--- config.mk ---
export PLATFORM = ihp-sg13g2
export DESIGN_NAME = pipeline_hazard_ctrl
export DESIGN_NICKNAME = d
export VERILOG_FILES = /design/src/rtl/pipeline_hazard_ctrl.sv
export SDC_FILE = /design/constraint.sdc
export NUM_CORES = 1
export LEC_CHECK = 0
export BUFFER_PORTS_ARGS = -buffer_cell sg13g2_buf_2
export CAP_MARGIN = 30
export CELL_PAD_IN_SITES_DETAIL_PLACEMENT = 0
export CELL_PAD_IN_SITES_GLOBAL_PLACEMENT = 1
export CORE_MARGIN = 17
export CORE_UTILIZATION = 40
export DETAILED_ROUTE_END_ITERATION = 6
export HOLD_SLACK_MARGIN = 0.02
export PLACE_DENSITY = 0.88
export SKIP_LAST_GASP = 1
export SYNTH_ARGS = -nofsm -noshare
export SYNTH_HDL_FRONTEND = slang
export SYNTH_SLANG_ARGS = --single-unit
--- constraint.sdc ---
create_clock -name clk -period 1.93 [get_ports clk]
set_input_delay 0.2895 -clock clk [delete_from_list [all_inputs] [get_ports clk]]
set_output_delay 0.2895 -clock clk [all_outputs]
set_load 0.05 [all_outputs]
--- src/rtl/pipeline_hazard_ctrl.sv ---
// Hazard and halt controller for a short in-order pipeline: load-use stalls,
// branch/jump flushes, a three-cycle HLT drain, and saturating event counters.
module pipeline_hazard_ctrl (
  input  logic        clk,
  input  logic        reset_n,
  input  logic [3:0]  id_opcode,
  input  logic [5:0]  id_func_code,
  input  logic [1:0]  id_rs1,
  input  logic [1:0]  id_rs2,
  input  logic        ex_mem_read,
  input  logic [1:0]  ex_rd,
  input  logic        ex_branch_taken,
  input  logic        wb_valid,
  output logic        pc_write,
  output logic        ifid_write,
  output logic        ifid_flush,
  output logic        idex_bubble,
  output logic        halt,
  output logic [15:0] num_inst,
  output logic [15:0] stall_cnt,
  output logic [15:0] flush_cnt
);

  // Opcode and function encodings shared with the rest of the core.
  localparam logic [3:0] BNE_OP = 4'd0;
  localparam logic [3:0] BEQ_OP = 4'd1;
  localparam logic [3:0] LHI_OP = 4'd6;
  localparam logic [3:0] SWD_OP = 4'd8;
  localparam logic [3:0] JMP_OP = 4'd9;
  localparam logic [3:0] JAL_OP = 4'd10;
  localparam logic [3:0] ALU_OP = 4'd15;

  localparam logic [5:0] FUNC_ADD = 6'd0;
  localparam logic [5:0] FUNC_SUB = 6'd1;
  localparam logic [5:0] FUNC_AND = 6'd2;
  localparam logic [5:0] FUNC_ORR = 6'd3;
  localparam logic [5:0] FUNC_JPR = 6'd25;
  localparam logic [5:0] FUNC_JRL = 6'd26;
  localparam logic [5:0] FUNC_HLT = 6'd29;

  localparam logic [1:0] RUN    = 2'd0;
  localparam logic [1:0] DRAIN  = 2'd1;
  localparam logic [1:0] HALTED = 2'd2;

  logic [1:0] state_r;
  logic [1:0] next_state_s;
  logic [1:0] dcnt_r;
  logic [1:0] next_dcnt_s;
  logic       rs1_used_s;
  logic       rs2_used_s;
  logic       load_use_s;
  logic       is_hlt_s;
  logic       is_jmp_s;
  logic       stall_s;

  function automatic logic [15:0] sat_inc(input logic [15:0] val, input logic en);
    if (en && (val != 16'hFFFF)) begin
      sat_inc = val + 16'd1;
    end else begin
      sat_inc = val;
    end
  endfunction

  // Decode register usage and control-flow class of the ID instruction.
  always_comb begin
    rs1_used_s = !((id_opcode == LHI_OP) || (id_opcode == JMP_OP) || (id_opcode == JAL_OP));
    rs2_used_s = 1'b0;
    is_hlt_s   = 1'b0;
    is_jmp_s   = 1'b0;
    case (id_opcode)
      ALU_OP: begin
        case (id_func_code)
          FUNC_ADD, FUNC_SUB, FUNC_AND, FUNC_ORR: rs2_used_s = 1'b1;
          FUNC_JPR, FUNC_JRL:                     is_jmp_s   = 1'b1;
          FUNC_HLT:                               is_hlt_s   = 1'b1;
          default:                                rs2_used_s = 1'b0;
        endcase
      end
      SWD_OP, BNE_OP, BEQ_OP: rs2_used_s = 1'b1;
      JMP_OP, JAL_OP:         is_jmp_s   = 1'b1;
      default:                rs2_used_s = 1'b0;
    endcase
    load_use_s = ex_mem_read &&
                 ((rs1_used_s && (id_rs1 == ex_rd)) || (rs2_used_s && (id_rs2 == ex_rd)));
  end

  // Pipeline control outputs and next-state selection; reset reads as a frozen pipe.
  always_comb begin
    pc_write     = 1'b0;
    ifid_write   = 1'b0;
    ifid_flush   = 1'b0;
    idex_bubble  = 1'b1;
    next_state_s = state_r;
    next_dcnt_s  = dcnt_r;
    stall_s      = 1'b0;
    if (!reset_n) begin
      next_state_s = RUN;
      next_dcnt_s  = 2'd0;
    end else begin
      case (state_r)
        RUN: begin
          if (ex_branch_taken) begin
            pc_write   = 1'b1;
            ifid_write = 1'b1;
            ifid_flush = 1'b1;
          end else if (load_use_s) begin
            stall_s = 1'b1;
          end else if (is_hlt_s) begin
            idex_bubble  = 1'b0;
            next_state_s = DRAIN;
            next_dcnt_s  = 2'd3;
          end else if (is_jmp_s) begin
            pc_write    = 1'b1;
            ifid_write  = 1'b1;
            ifid_flush  = 1'b1;
            idex_bubble = 1'b0;
          end else begin
            pc_write    = 1'b1;
            ifid_write  = 1'b1;
            idex_bubble = 1'b0;
          end
        end
        // A branch in EX here is younger than the HLT, so it is deliberately ignored.
        DRAIN: begin
          next_dcnt_s = dcnt_r - 2'd1;
          if (dcnt_r == 2'd1) begin
            next_state_s = HALTED;
          end else begin
            next_state_s = DRAIN;
          end
        end
        HALTED: begin
          next_state_s = HALTED;
        end
        default: begin
          next_state_s = RUN;
          next_dcnt_s  = 2'd0;
        end
      endcase
    end
  end

  // State, drain counter, halt flag and saturating counters.
  always_ff @(posedge clk or negedge reset_n) begin
    if (!reset_n) begin
      state_r   <= RUN;
      dcnt_r    <= 2'd0;
      halt      <= 1'b0;
      num_inst  <= 16'd0;
      stall_cnt <= 16'd0;
      flush_cnt <= 16'd0;
    end else begin
      state_r   <= next_state_s;
      dcnt_r    <= next_dcnt_s;
      halt      <= (next_state_s == HALTED);
      num_inst  <= sat_inc(num_inst, wb_valid);
      stall_cnt <= sat_inc(stall_cnt, stall_s);
      flush_cnt <= sat_inc(flush_cnt, ifid_flush);
    end
  end

endmodule

==> metrics.md, run 1 <==
| Metric | Value |
|---|---|
| Status | `finished clean` |
| Slew headroom | `0.883` |
| Seq cells post-synth | `52` |
| Kind of critical path | `in2out` |
| Diodes inserted | `0` |
| Chip Height | `143 um` |
| Via density | `5.95` |
| Final setup fails | `0` |
| Sequential fraction of design power | `0.645` |
| Mapped Avg Cell Area | `18.3 sq um` |
| Pre-CTS setup slack | `approximately 0.21 ns` |
| Final ANT Viol Nets | `0` |
| Well Taps | `0` |
| Drt pass-1 iters | `4` |
| I/O pin count | `74` |
| Initial antenna violation count | `0` |
| CTS buffer count | `9` |
| First-pass GRT wire length | `14200 um` |
| Final Cycle Share | `0.771` |
| Max Fanout on Critical Path | `4` |
| FP Rows | `28` |
| Combinational power share | `0.203` |
| Metal4 WL post-DR | `95 um` |
| Clock power frac | `0.152` |
| Max frequency | `672 MHz` |
| Area delta synth->final | `18.1%` |
| Worst skew pair latency | `~0.24 ns` |
| Number of global-route vias before repair | `about 2200` |
| FILL cells | `684` |
| Total Nets Final | `374` |
| Die Wd | `143 um` |
| Total congestion overflow | `0` |
| Startpoint types | `input pin` |
| DP HPWL | `6980 um` |
| 1st-iter DRT viols | `121` |
| Hold Crit Depth | `3` |
| Core box area | `~12000 sq um` |
| Max-fanout violation count | `0` |
| Share of layout cells above drive strength 1 | `0.242` |
| Maximum vdd ir drop | `between 3000 and 4000 uV` |
| Multi-input gate area | `2130 sq um` |
| Clock Sinks | `52` |
| Die area | `20500 sq um` |
| Clock-pin transition on the worst setup and hold timing paths | `0.05 ns` |
| Post-Syn Area | `4780 sq um` |
| Cell Pwr Density | `~480 nW/um^2` |
| Clock Skews | `0.00909 ns` |
| Syn Nets | `282` |
| Hold_buf cts | `0` |
| Synth warnings | `1` |
| DRC viols | `0` |
| Final WL | `8860 um` |
| Register area share after synthesis | `0.533` |
| Routability cong. | `0.513` |
| Final worst setup slack | `0.442 ns` |
| Routed WL per cell | `25.0 um` |
| Clock root buffer | `buf_4` |
| Fin. Hold Viols | `0` |
| WL Metal2 | `4840 um` |
| Register area | `2550 sq um` |
| Post_cts resized | `0` |
| Metal3 WL post-DR | `3920 um` |
| Post-CTS setup buffers | `0` |
| TritonCTS clock tree | `done` |
| Tot GR Track Use | `0.0610` |
| Switching pwr | `0.000718 W` |
| Mapped Cells | `261` |
| Leak pwr | `392 nW` |
| Bufs on Longest Clock Path | `2` |
| Minimum clock period | `1.49 ns` |
| Post-route setup TNS | `0 ns` |
| Req. time, crit path | `1.64 ns` |
| RSZ-0062 raised after global routing | `false` |
| CP Data Arrival Time | `1.20 ns` |
| Reg2Reg Depth | `7` |
| Max Slew Vio Count | `0` |
| Port Buffers | `73` |
| DR vias | `2113` |
| Internal | `0.00202 W` |
| Sw frac | `0.262` |
| Worst hold path class | `in2reg` |
| MaxCap Viol Count | `0` |
| Initial core utilization | `0.415` |
| H-tree levels | `3` |
| Slew @ Worst Pin | `0.293 ns` |
| Netlist cell types | `28` |
| Largest net degree at the start of global routing | `9` |
| CP Capture Type | `output port` |
-- layout by cell type, fill, tap and decap left out, types with 2 or more instances in the layout --
cell	count
and4_2	2
and3_1	10
nand2b_1	5
nand3_1	21
a221oi_1	4
nor3_1	5
nor4_1	3
buf_1	15
a21oi_1	4
mux2_1	3
a21o_1	3
buf_4	9
o21ai_1	6
and2_1	20
nand2_1	16
a22oi_1	3
dfrbpq_1	52
nor2b_1	11
xnor2_1	36
and4_1	5
buf_2	73
inv_1	12
nand4_1	14
nor2_1	11
xor2_1	8
-- cell families after synthesis --
group / count (synthesis) / share of synthesized area
compound gates: 20 / 0.0459
xor+xnor: 44 / 0.134
buf+inv: 15 / 0.0220
flops: 52 / 0.533
mux: 3 / 0.0114
simple gates: 127 / 0.255
-- sequential cells by signal, summed over array words and instances, names as in the netlist --
register   flops
state_r        1
halt           1
flush_cnt     16
num_inst      16
stall_cnt     16
dcnt_r         2
-- worst max-delay path, stage by stage --
cell and delay [ns]:
buf_2 0.07, and2_2 0.10, a221oi_1 0.20, nand3_1 0.21
and2_1 0.14, nand2_1 0.04, buf_2 0.15
-- area by class of cell --
class	count	share of cell area
clock buffers	9	0.0231
flip-flops and latches	52	0.451
multi-input cells	194	0.378
inverters	8	0.00771
clock inverters	4	0.00385
repair buffers	88	0.137
-- routing by layer --
metal   vias to the layer above  GRT usage  share of wire
Metal1                     1129          -              -
Metal2                      959      0.154           0.55
Metal3                       25     0.0964           0.44
Metal4                        0          0          0.011
Metal5                        -          0              0
-- metrics by stage --
stage	total power (W)	utilization	cell area (sq um)	std cells	hold slack (ns)
after floorplan	0.00215	-	4790	261	0.292
after global placement	0.00234	0.477	5500	342	0.279
after detailed placement	0.00235	0.477	5500	342	0.284
after CTS	0.00277	0.490	5650	355	0.247
after global routing	0.00285	0.490	5650	355	0.238
final	0.00274	0.490	5650	355	0.259
-- cells in the mapped netlist --
library cell	number	area [sq um]
dfrbpq_1	52	2550
xnor2_1	36	523
nand3_1	21	191
and2_1	20	181
nand2_1	16	116
nand4_1	14	152
nor2b_1	12	109
nor2_1	11	79.8
and3_1	10	127
inv_1	8	43.5
xor2_1	8	116
o21ai_1	6	54.4
and4_1	5	72.6
nand2b_1	5	45.4
nor3_1	5	45.4
a21oi_1	4	36.3
a221oi_1	4	58.1
buf_1	4	29.0
a21o_1	3	38.1
a22oi_1	3	32.5
mux2_1	3	54.4
nor4_1	3	32.7
and4_2	2	32.7
buf_2	2	18.1
and2_2	1	10.9
buf_4	1	14.5
nand3b_1	1	12.7
or2_1	1	9.07
-- path summary, 6_finish.rpt --
path                                     startpoint                        end  slack (ns)
max reg2reg                flush_cnt[0]$_DFFE_PN0P_  flush_cnt[12]$_DFFE_PN0P_        0.45
max in group asynchronous                   reset_n   stall_cnt[4]$_DFFE_PN0P_        0.93
max                                    id_opcode[0]                idex_bubble        0.44
min reg2reg                stall_cnt[5]$_DFFE_PN0P_   stall_cnt[5]$_DFFE_PN0P_        0.29
min in group asynchronous                   reset_n       state_r[0]$_DFF_PN0_        0.27
min                                        wb_valid    num_inst[6]$_DFFE_PN0P_        0.26
-- power groups by stage --
stage	Combinational, W	Sequential [W]	Clock, W
3_5_place_dp	0.000563	0.00179	0
6_report	0.000555	0.00176	0.000417
2_1_floorplan	0.000142	0.00201	0
5_1_grt	0.000592	0.00178	0.000478
3_3_place_gp	0.000557	0.00178	0
4_1_cts	0.000565	0.00177	0.000435
(Power assumes the default switching activity.)
==> run 2, diff against run 1 <==
==> constraint.sdc (replaced) <==
create_clock -name clk -period 1.4 [get_ports clk]
set_input_delay 0.21 -clock clk [delete_from_list [all_inputs] [get_ports clk]]
set_output_delay 0.21 -clock clk [all_outputs]
set_load 0.05 [all_outputs]
==> run 2 against run 1 <==
Against the previous run:
- count of clock-buffer cells in the layout up 3
- critical path depth fell by 1
- clock skew decreased by 0.0029 ns
- cell count grew 5.6%
- die area did not move
- sequential power is 37% higher
- highest routed layer unchanged
- register-to-register slack worse by 0.34 ns
- non-clock buffer count rose by 17
- critical endpoint is now flush_cnt[14]$_DFFE_PN0P_
- combinational power up 47%
- power rose by 40%
- global-route usage is 0.15 points lower
==> metrics.md, run 2 (synthesis results as in run 1) <==
| Metric | Value |
|---|---|
| Status | `finished clean` |
| Worst hold path class | `in2reg` |
| R2R Setup Slk | `0.11 ns` |
| Final WL | `a little under 9000 um` |
| Worst-path cell chain | `and4_1, nand4_1, buf_1, nor4_1, and2_1, mux2_1` |
| Cell Pwr Density | `approximately 660 nW/um^2` |
| CP Data Arrival Time | `roughly 1.4 ns` |
| TritonCTS clock tree | `done` |
| Clock-pin transition on the worst setup and hold timing paths | `about 0.050 ns` |
| Core box area | `roughly 12000 sq um` |
| Final Cycle Share | `0.922` |
| Metal3 WL post-DR | `3600 um` |
| Metal4 WL post-DR | `112 um` |
| RSZ-0062 raised after global routing | `true` |
| Worst skew pair latency | `0.24 ns` |
| CP Capture Type | `flip-flop` |
| Total Nets Final | `between 300 and 400` |
| Bufs on Longest Clock Path | `2` |
| H-tree levels | `3` |
| DP HPWL | `6980 um` |
| DRC viols | `0` |
| Most frequent cells in the layout | `76 x buf_2, 46 x dfrbpq_1, 36 x xnor2_1` |
| Number of global-route vias before repair | `2183` |
| Hold_buf cts | `0` |
| Clock Sinks | `52` |
| Largest net degree at the start of global routing | `9` |
| Total congestion overflow | `0` |
| Die Wd | `roughly 140 um` |
| Req. time, crit path | `roughly 1.5 ns` |
| Initial antenna violation count | `0` |
| First-pass GRT wire length | `13800 um` |
| Critical path launch point | `flush_cnt[0]$_DFFE_PN0P_` |
| Fin. Hold Viols | `0` |
| DR vias | `2106` |
| Max Fanout on Critical Path | `5` |
| Chip Height | `between 100 and 150 um` |
| Tot Pwr | `0.00383 W` |
| WL Metal2 | `5010 um` |
| Routed WL per cell | `23.3 um` |
| Final ANT Viol Nets | `0` |
| Max Slew Vio Count | `0` |
| Slew @ Worst Pin | `0.273 ns` |
| Area delta synth->final | `22.3%` |
| Tot GR Track Use | `0.0594` |
| Final std cells w/o fill | `between 300 and 400` |
| Worst hold start | `reset_n` |
| Well Taps | `0` |
| Minimum clock period | `1.29 ns` |
| Routability cong. | `0.472` |
| Most common cell after layout, fill and taps aside | `buf_2` |
| Initial core utilization | `0.415` |
| MaxCap Viol Count | `0` |
| Drt pass-1 iters | `4` |
| CTS buffer count | `9` |
| Max-fanout violation count | `0` |
| Clock root buffer | `buf_4` |
| Maximum vdd ir drop | `approximately 12000 uV` |
| I/O pin count | `74` |
| Die area | `~21000 sq um` |
| Via density | `roughly 5.6` |
| Kind of critical path | `reg2reg` |
| Max frequency | `approximately 770 MHz` |
| Port Buffers | `73` |
| Share of layout cells above drive strength 1 | `0.269` |
| Diodes inserted | `0` |
| 1st-iter DRT viols | `130` |
| Slew headroom | `0.891` |
| Critical path's slowest cell | `dfrbpq_1` |
| Crit path largest cell delay | `between 0.2 and 0.25 ns` |
| Clock Skews | `0.00617 ns` |
| Leak pwr | `385 nW` |
| Placed insts | `356` |
| Worst r2r src | `flush_cnt[0]$_DFFE_PN0P_` |
| Biggest regs | `flush_cnt (16), num_inst (16), stall_cnt (16)` |
| Final setup fails | `0` |
| Startpoint types | `flip-flop` |
| FP Rows | `28` |
| Top routing layer used | `Metal4` |
==> run 2: cell types whose count changed in the layout (fill, tap and decap cells not counted) <==
cell | previous run | this run
dfrbpq_1 | 52 | 46
nand2b_1 | 5 | 4
nor4_1 | 3 | 2
buf_4 | 9 | 12
dfrbpq_2 | 0 | 6
nand2b_2 | 0 | 1
and3_1 | 10 | 9
buf_1 | 15 | 29
and3_2 | 0 | 1
nor4_2 | 0 | 1
buf_2 | 73 | 76
==> run 2: worst paths after layout <==
check,to,depth (start not counted)
setup / recovery,flush_cnt[14]$_DFFE_PN0P_,6
min in group asynchronous,stall_cnt[2]$_DFFE_PN0P_,2
hold reg to reg,num_inst[12]$_DFFE_PN0P_,1
setup reg to reg,flush_cnt[14]$_DFFE_PN0P_,6
max in group asynchronous,stall_cnt[5]$_DFFE_PN0P_,4
hold / removal,state_r[0]$_DFF_PN0_,3
==> run 2: critical path: cells and delay by family, from the launching register on <==
family | cells | cell delay [ns]
buf+inv | 1 | 0.12
flops | 1 | 0.23
mux | 1 | 0.16
simple gates | 4 | 0.67
==> run 2: power breakdown <==
group          switching, W  internal [W]
sequential         0.000124       0.00229
clock              0.000333      0.000270
combinational      0.000548      0.000269
total               0.00100       0.00283
==> run 2: final cells by class <==
class / count / area (sq um)
inverters: 8 / 43.5
clock inverters: 4 / 21.8
flip-flops and latches: 52 / 2560
fillers: 673 / 5680
multi-input cells: 194 / 2150
clock buffers: 12 / 152
repair buffers: 105 / 922
==> run 2: per-layer routing <==
layer | vias to the layer above | global-route usage
Metal2 | 915 | 0.154
Metal1 | 1166 | -
Metal5 | - | 0
Metal4 | 0 | 0
Metal3 | 25 | 0.0908
==> run 2: what timing repair did <==
| action | in CTS | in global routing |
|---|---|---|
| endpoints found under the setup margin | 0 | 23 |
| setup buffers | 0 | 3 |
| resized for setup | 0 | 12 |
==> run 2: through the flow <==
step	setup slack, ns	TNS (ns)	hold slack (ns)	cell area, sq um	util
3_5_place_dp	-0.0482	-0.0934	0.284	5610	0.486
5_1_grt	-0.00314	-0.00314	0.150	5850	0.507
4_1_cts	0.0370	0	0.162	5780	0.501
2_1_floorplan	0.00716	0	0.292	4840	-
3_3_place_gp	-0.0116	-0.0116	0.279	5610	0.486
6_report	0.109	0	0.160	5850	0.507
==> run 3, diff against run 2 <==
==> constraint.sdc (replaced) <==
create_clock -name clk -period 1.4 [get_ports clk]
set_input_delay 0.28 -clock clk [delete_from_list [all_inputs] [get_ports clk]]
set_output_delay 0.28 -clock clk [all_outputs]
set_load 0.05 [all_outputs]
==> run 3 against run 2 <==
Against the previous run:
- the run now ends with negative setup slack unresolved
- sequential cell count unchanged
- die area is the same
- count of clock-buffer cells in the layout is 3 lower
- maximum frequency down 11%
- power up 0.25%
- hold slack improved by 0.093 ns
- via count up 3.6%
- setup slack worse by 0.16 ns
- wire length grew 2.9%
- design area is 5.7% higher
- clock skew grew 0.0018 ns
- non-clock buffer count is 25 higher
- largest cell class unchanged
- largest power group unchanged
==> metrics.md, run 3 (synthesis results as in run 1) <==
| Metric | Value |
|---|---|
| Routed WL per cell | `22.6 um` |
| Placed insts | `between 300 and 400` |
| 1st-iter DRT viols | `120` |
| Placed cell area | `slightly below 6000 sq um` |
| Worst r2r src | `stall_cnt[9]$_DFFE_PN0P_` |
| Startpoint types | `input pin` |
| RSZ-0062 raised after global routing | `true` |
| Hold Crit Endpoint | `num_inst[6]$_DFFE_PN0P_` |
| CP Capture Type | `output port` |
| Cell Pwr Density | `621 nW/um^2` |
| Clock root buffer | `buf_4` |
| Worst skew pair latency | `0.24 ns` |
| Final setup fails | `5` |
| CTS buffer count | `9` |
| Final Cycle Share | `1.04` |
| First-pass GRT wire length | `14300 um` |
| DP HPWL | `7030 um` |
| Largest net degree at the start of global routing | `9` |
| Slew @ Worst Pin | `0.301 ns` |
| Chip Height | `143 um` |
| Total Nets Final | `416` |
| Max-fanout violation count | `0` |
| Failing checks | `negative setup slack` |
| Initial core utilization | `0.415` |
| Maximum vdd ir drop | `5260 uV` |
| Area delta synth->final | `29.2%` |
| Via density | `5.50` |
| Kind of critical path | `in2out` |
| Final std cells w/o fill | `397` |
| Clock-pin transition on the worst setup and hold timing paths | `0.05 ns` |
| Minimum clock period | `1.46 ns` |
| Tot GR Track Use | `0.0618` |
| Final WL | `roughly 9000 um` |
| Final instance area | `6180 sq um` |
| Biggest regs | `flush_cnt (16), num_inst (16), stall_cnt (16)` |
| Pre-CTS setup slack | `-0.116 ns` |
| Hold Crit Depth | `3` |
| Max frequency | `687 MHz` |
| Fin. Hold Viols | `0` |
| DR vias | `2182` |
| Total congestion overflow | `0` |
| Worst hold path class | `in2reg` |
| Share of layout cells above drive strength 1 | `0.262` |
| Most frequent cells in the layout | `75 x buf_2, 51 x dfrbpq_1, 45 x buf_1` |
| Slew headroom | `0.880` |
| TritonCTS clock tree | `done` |
| Final worst setup slack | `-0.0556 ns` |
| FP Rows | `28` |
| Final ANT Viol Nets | `0` |
| Clock Skews | `0.00801 ns` |
| Reg-to-Reg End | `stall_cnt[5]$_DFFE_PN0P_` |
| CP Data Arrival Time | `roughly 1.2 ns` |
| Max Slew Vio Count | `0` |
| Post-route setup TNS | `-0.134 ns` |
| Clock Sinks | `52` |
| Diodes inserted | `0` |
| Reg2Reg Depth | `8` |
| Initial antenna violation count | `0` |
| Leak pwr | `372 nW` |
| Routability cong. | `0.478` |
| Number of global-route vias before repair | `around 2300` |
| DRC viols | `0` |
| Drt pass-1 iters | `4` |
| Bufs on Longest Clock Path | `2` |
| Port Buffers | `73` |
| I/O pin count | `74` |
| Most common cell after layout, fill and taps aside | `buf_2` |
| Core box area | `11500 sq um` |
| R2R Setup Slk | `0.08 ns` |
| Req. time, crit path | `roughly 1.1 ns` |
| Die Wd | `143 um` |
| MaxCap Viol Count | `0` |
| H-tree levels | `3` |
| Status | `finished with violations` |
| Worst hold start | `wb_valid` |
| Die area | `20500 sq um` |
| Well Taps | `0` |
| Max Fanout on Critical Path | `3` |
-- run 3: area by class of cell --
cell class / instances / area, sq um
Clock buffer: 9 / 131
Clock inverter: 4 / 21.8
Fill cell: 646 / 5350
Inverter: 8 / 43.5
Multi-Input combinational cell: 194 / 2150
Sequential cell: 52 / 2550
Timing Repair Buffer: 130 / 1290
-- run 3: report_power, final --
group	total (W)	internal (W)	switching (W)
Clock	0.000570	0.000246	0.000324
Combinational	0.000846	0.000303	0.000543
Sequential	0.00242	0.00229	0.000137
Total	0.00384	0.00284	0.00100
-- run 3: worst max path at each step --
stage	depth (start not counted)	end	startpoint
5_1_grt	9	pc_write	id_opcode[3]
6_report	9	ifid_write	id_opcode[3]
3_5_place_dp	8	stall_cnt[10]$_DFFE_PN0P_	id_opcode[3]
2_1_floorplan	8	pc_write	id_opcode[3]
3_3_place_gp	9	stall_cnt[5]$_DFFE_PN0P_	id_opcode[3]
4_1_cts	6	pc_write	halt$_DFF_PN0_
-- run 3: repair_timing --
item / CTS / global route
endpoints found under the hold margin: 0 / 0
hold buffers: 0 / 0
pin swaps: 6 / 9
setup buffers: 7 / 4
gates resized for setup: 16 / 8
endpoints found under the setup margin: 4 / 28
-- run 3: routing by layer --
layer / GRT usage / vias up / wire (um)
Metal4: 0 / 0 / 69
Metal2: 0.164 / 946 / 5320
Metal1: - / 1216 / -
Metal5: 0 / - / 0
Metal3: 0.0917 / 20 / 3580
-- run 3: metrics by stage --
stage / total power (W) / hold slack (ns) / utilization
global route: 0.00399 / 0.235 / 0.536
finish: 0.00384 / 0.254 / 0.536
detailed placement: 0.00327 / 0.284 / 0.500
CTS: 0.00385 / 0.238 / 0.529
floorplan: 0.00298 / 0.292 / -
global placement: 0.00325 / 0.278 / 0.500
-- run 3: worst max-delay path: stages --
cell	delay [ns]
buf_16	0.06
and2_2	0.09
buf_2	0.08
and4_2	0.09
buf_1	0.06
o21ai_1	0.08
and3_2	0.16
nor2b_2	0.15
buf_8	0.12
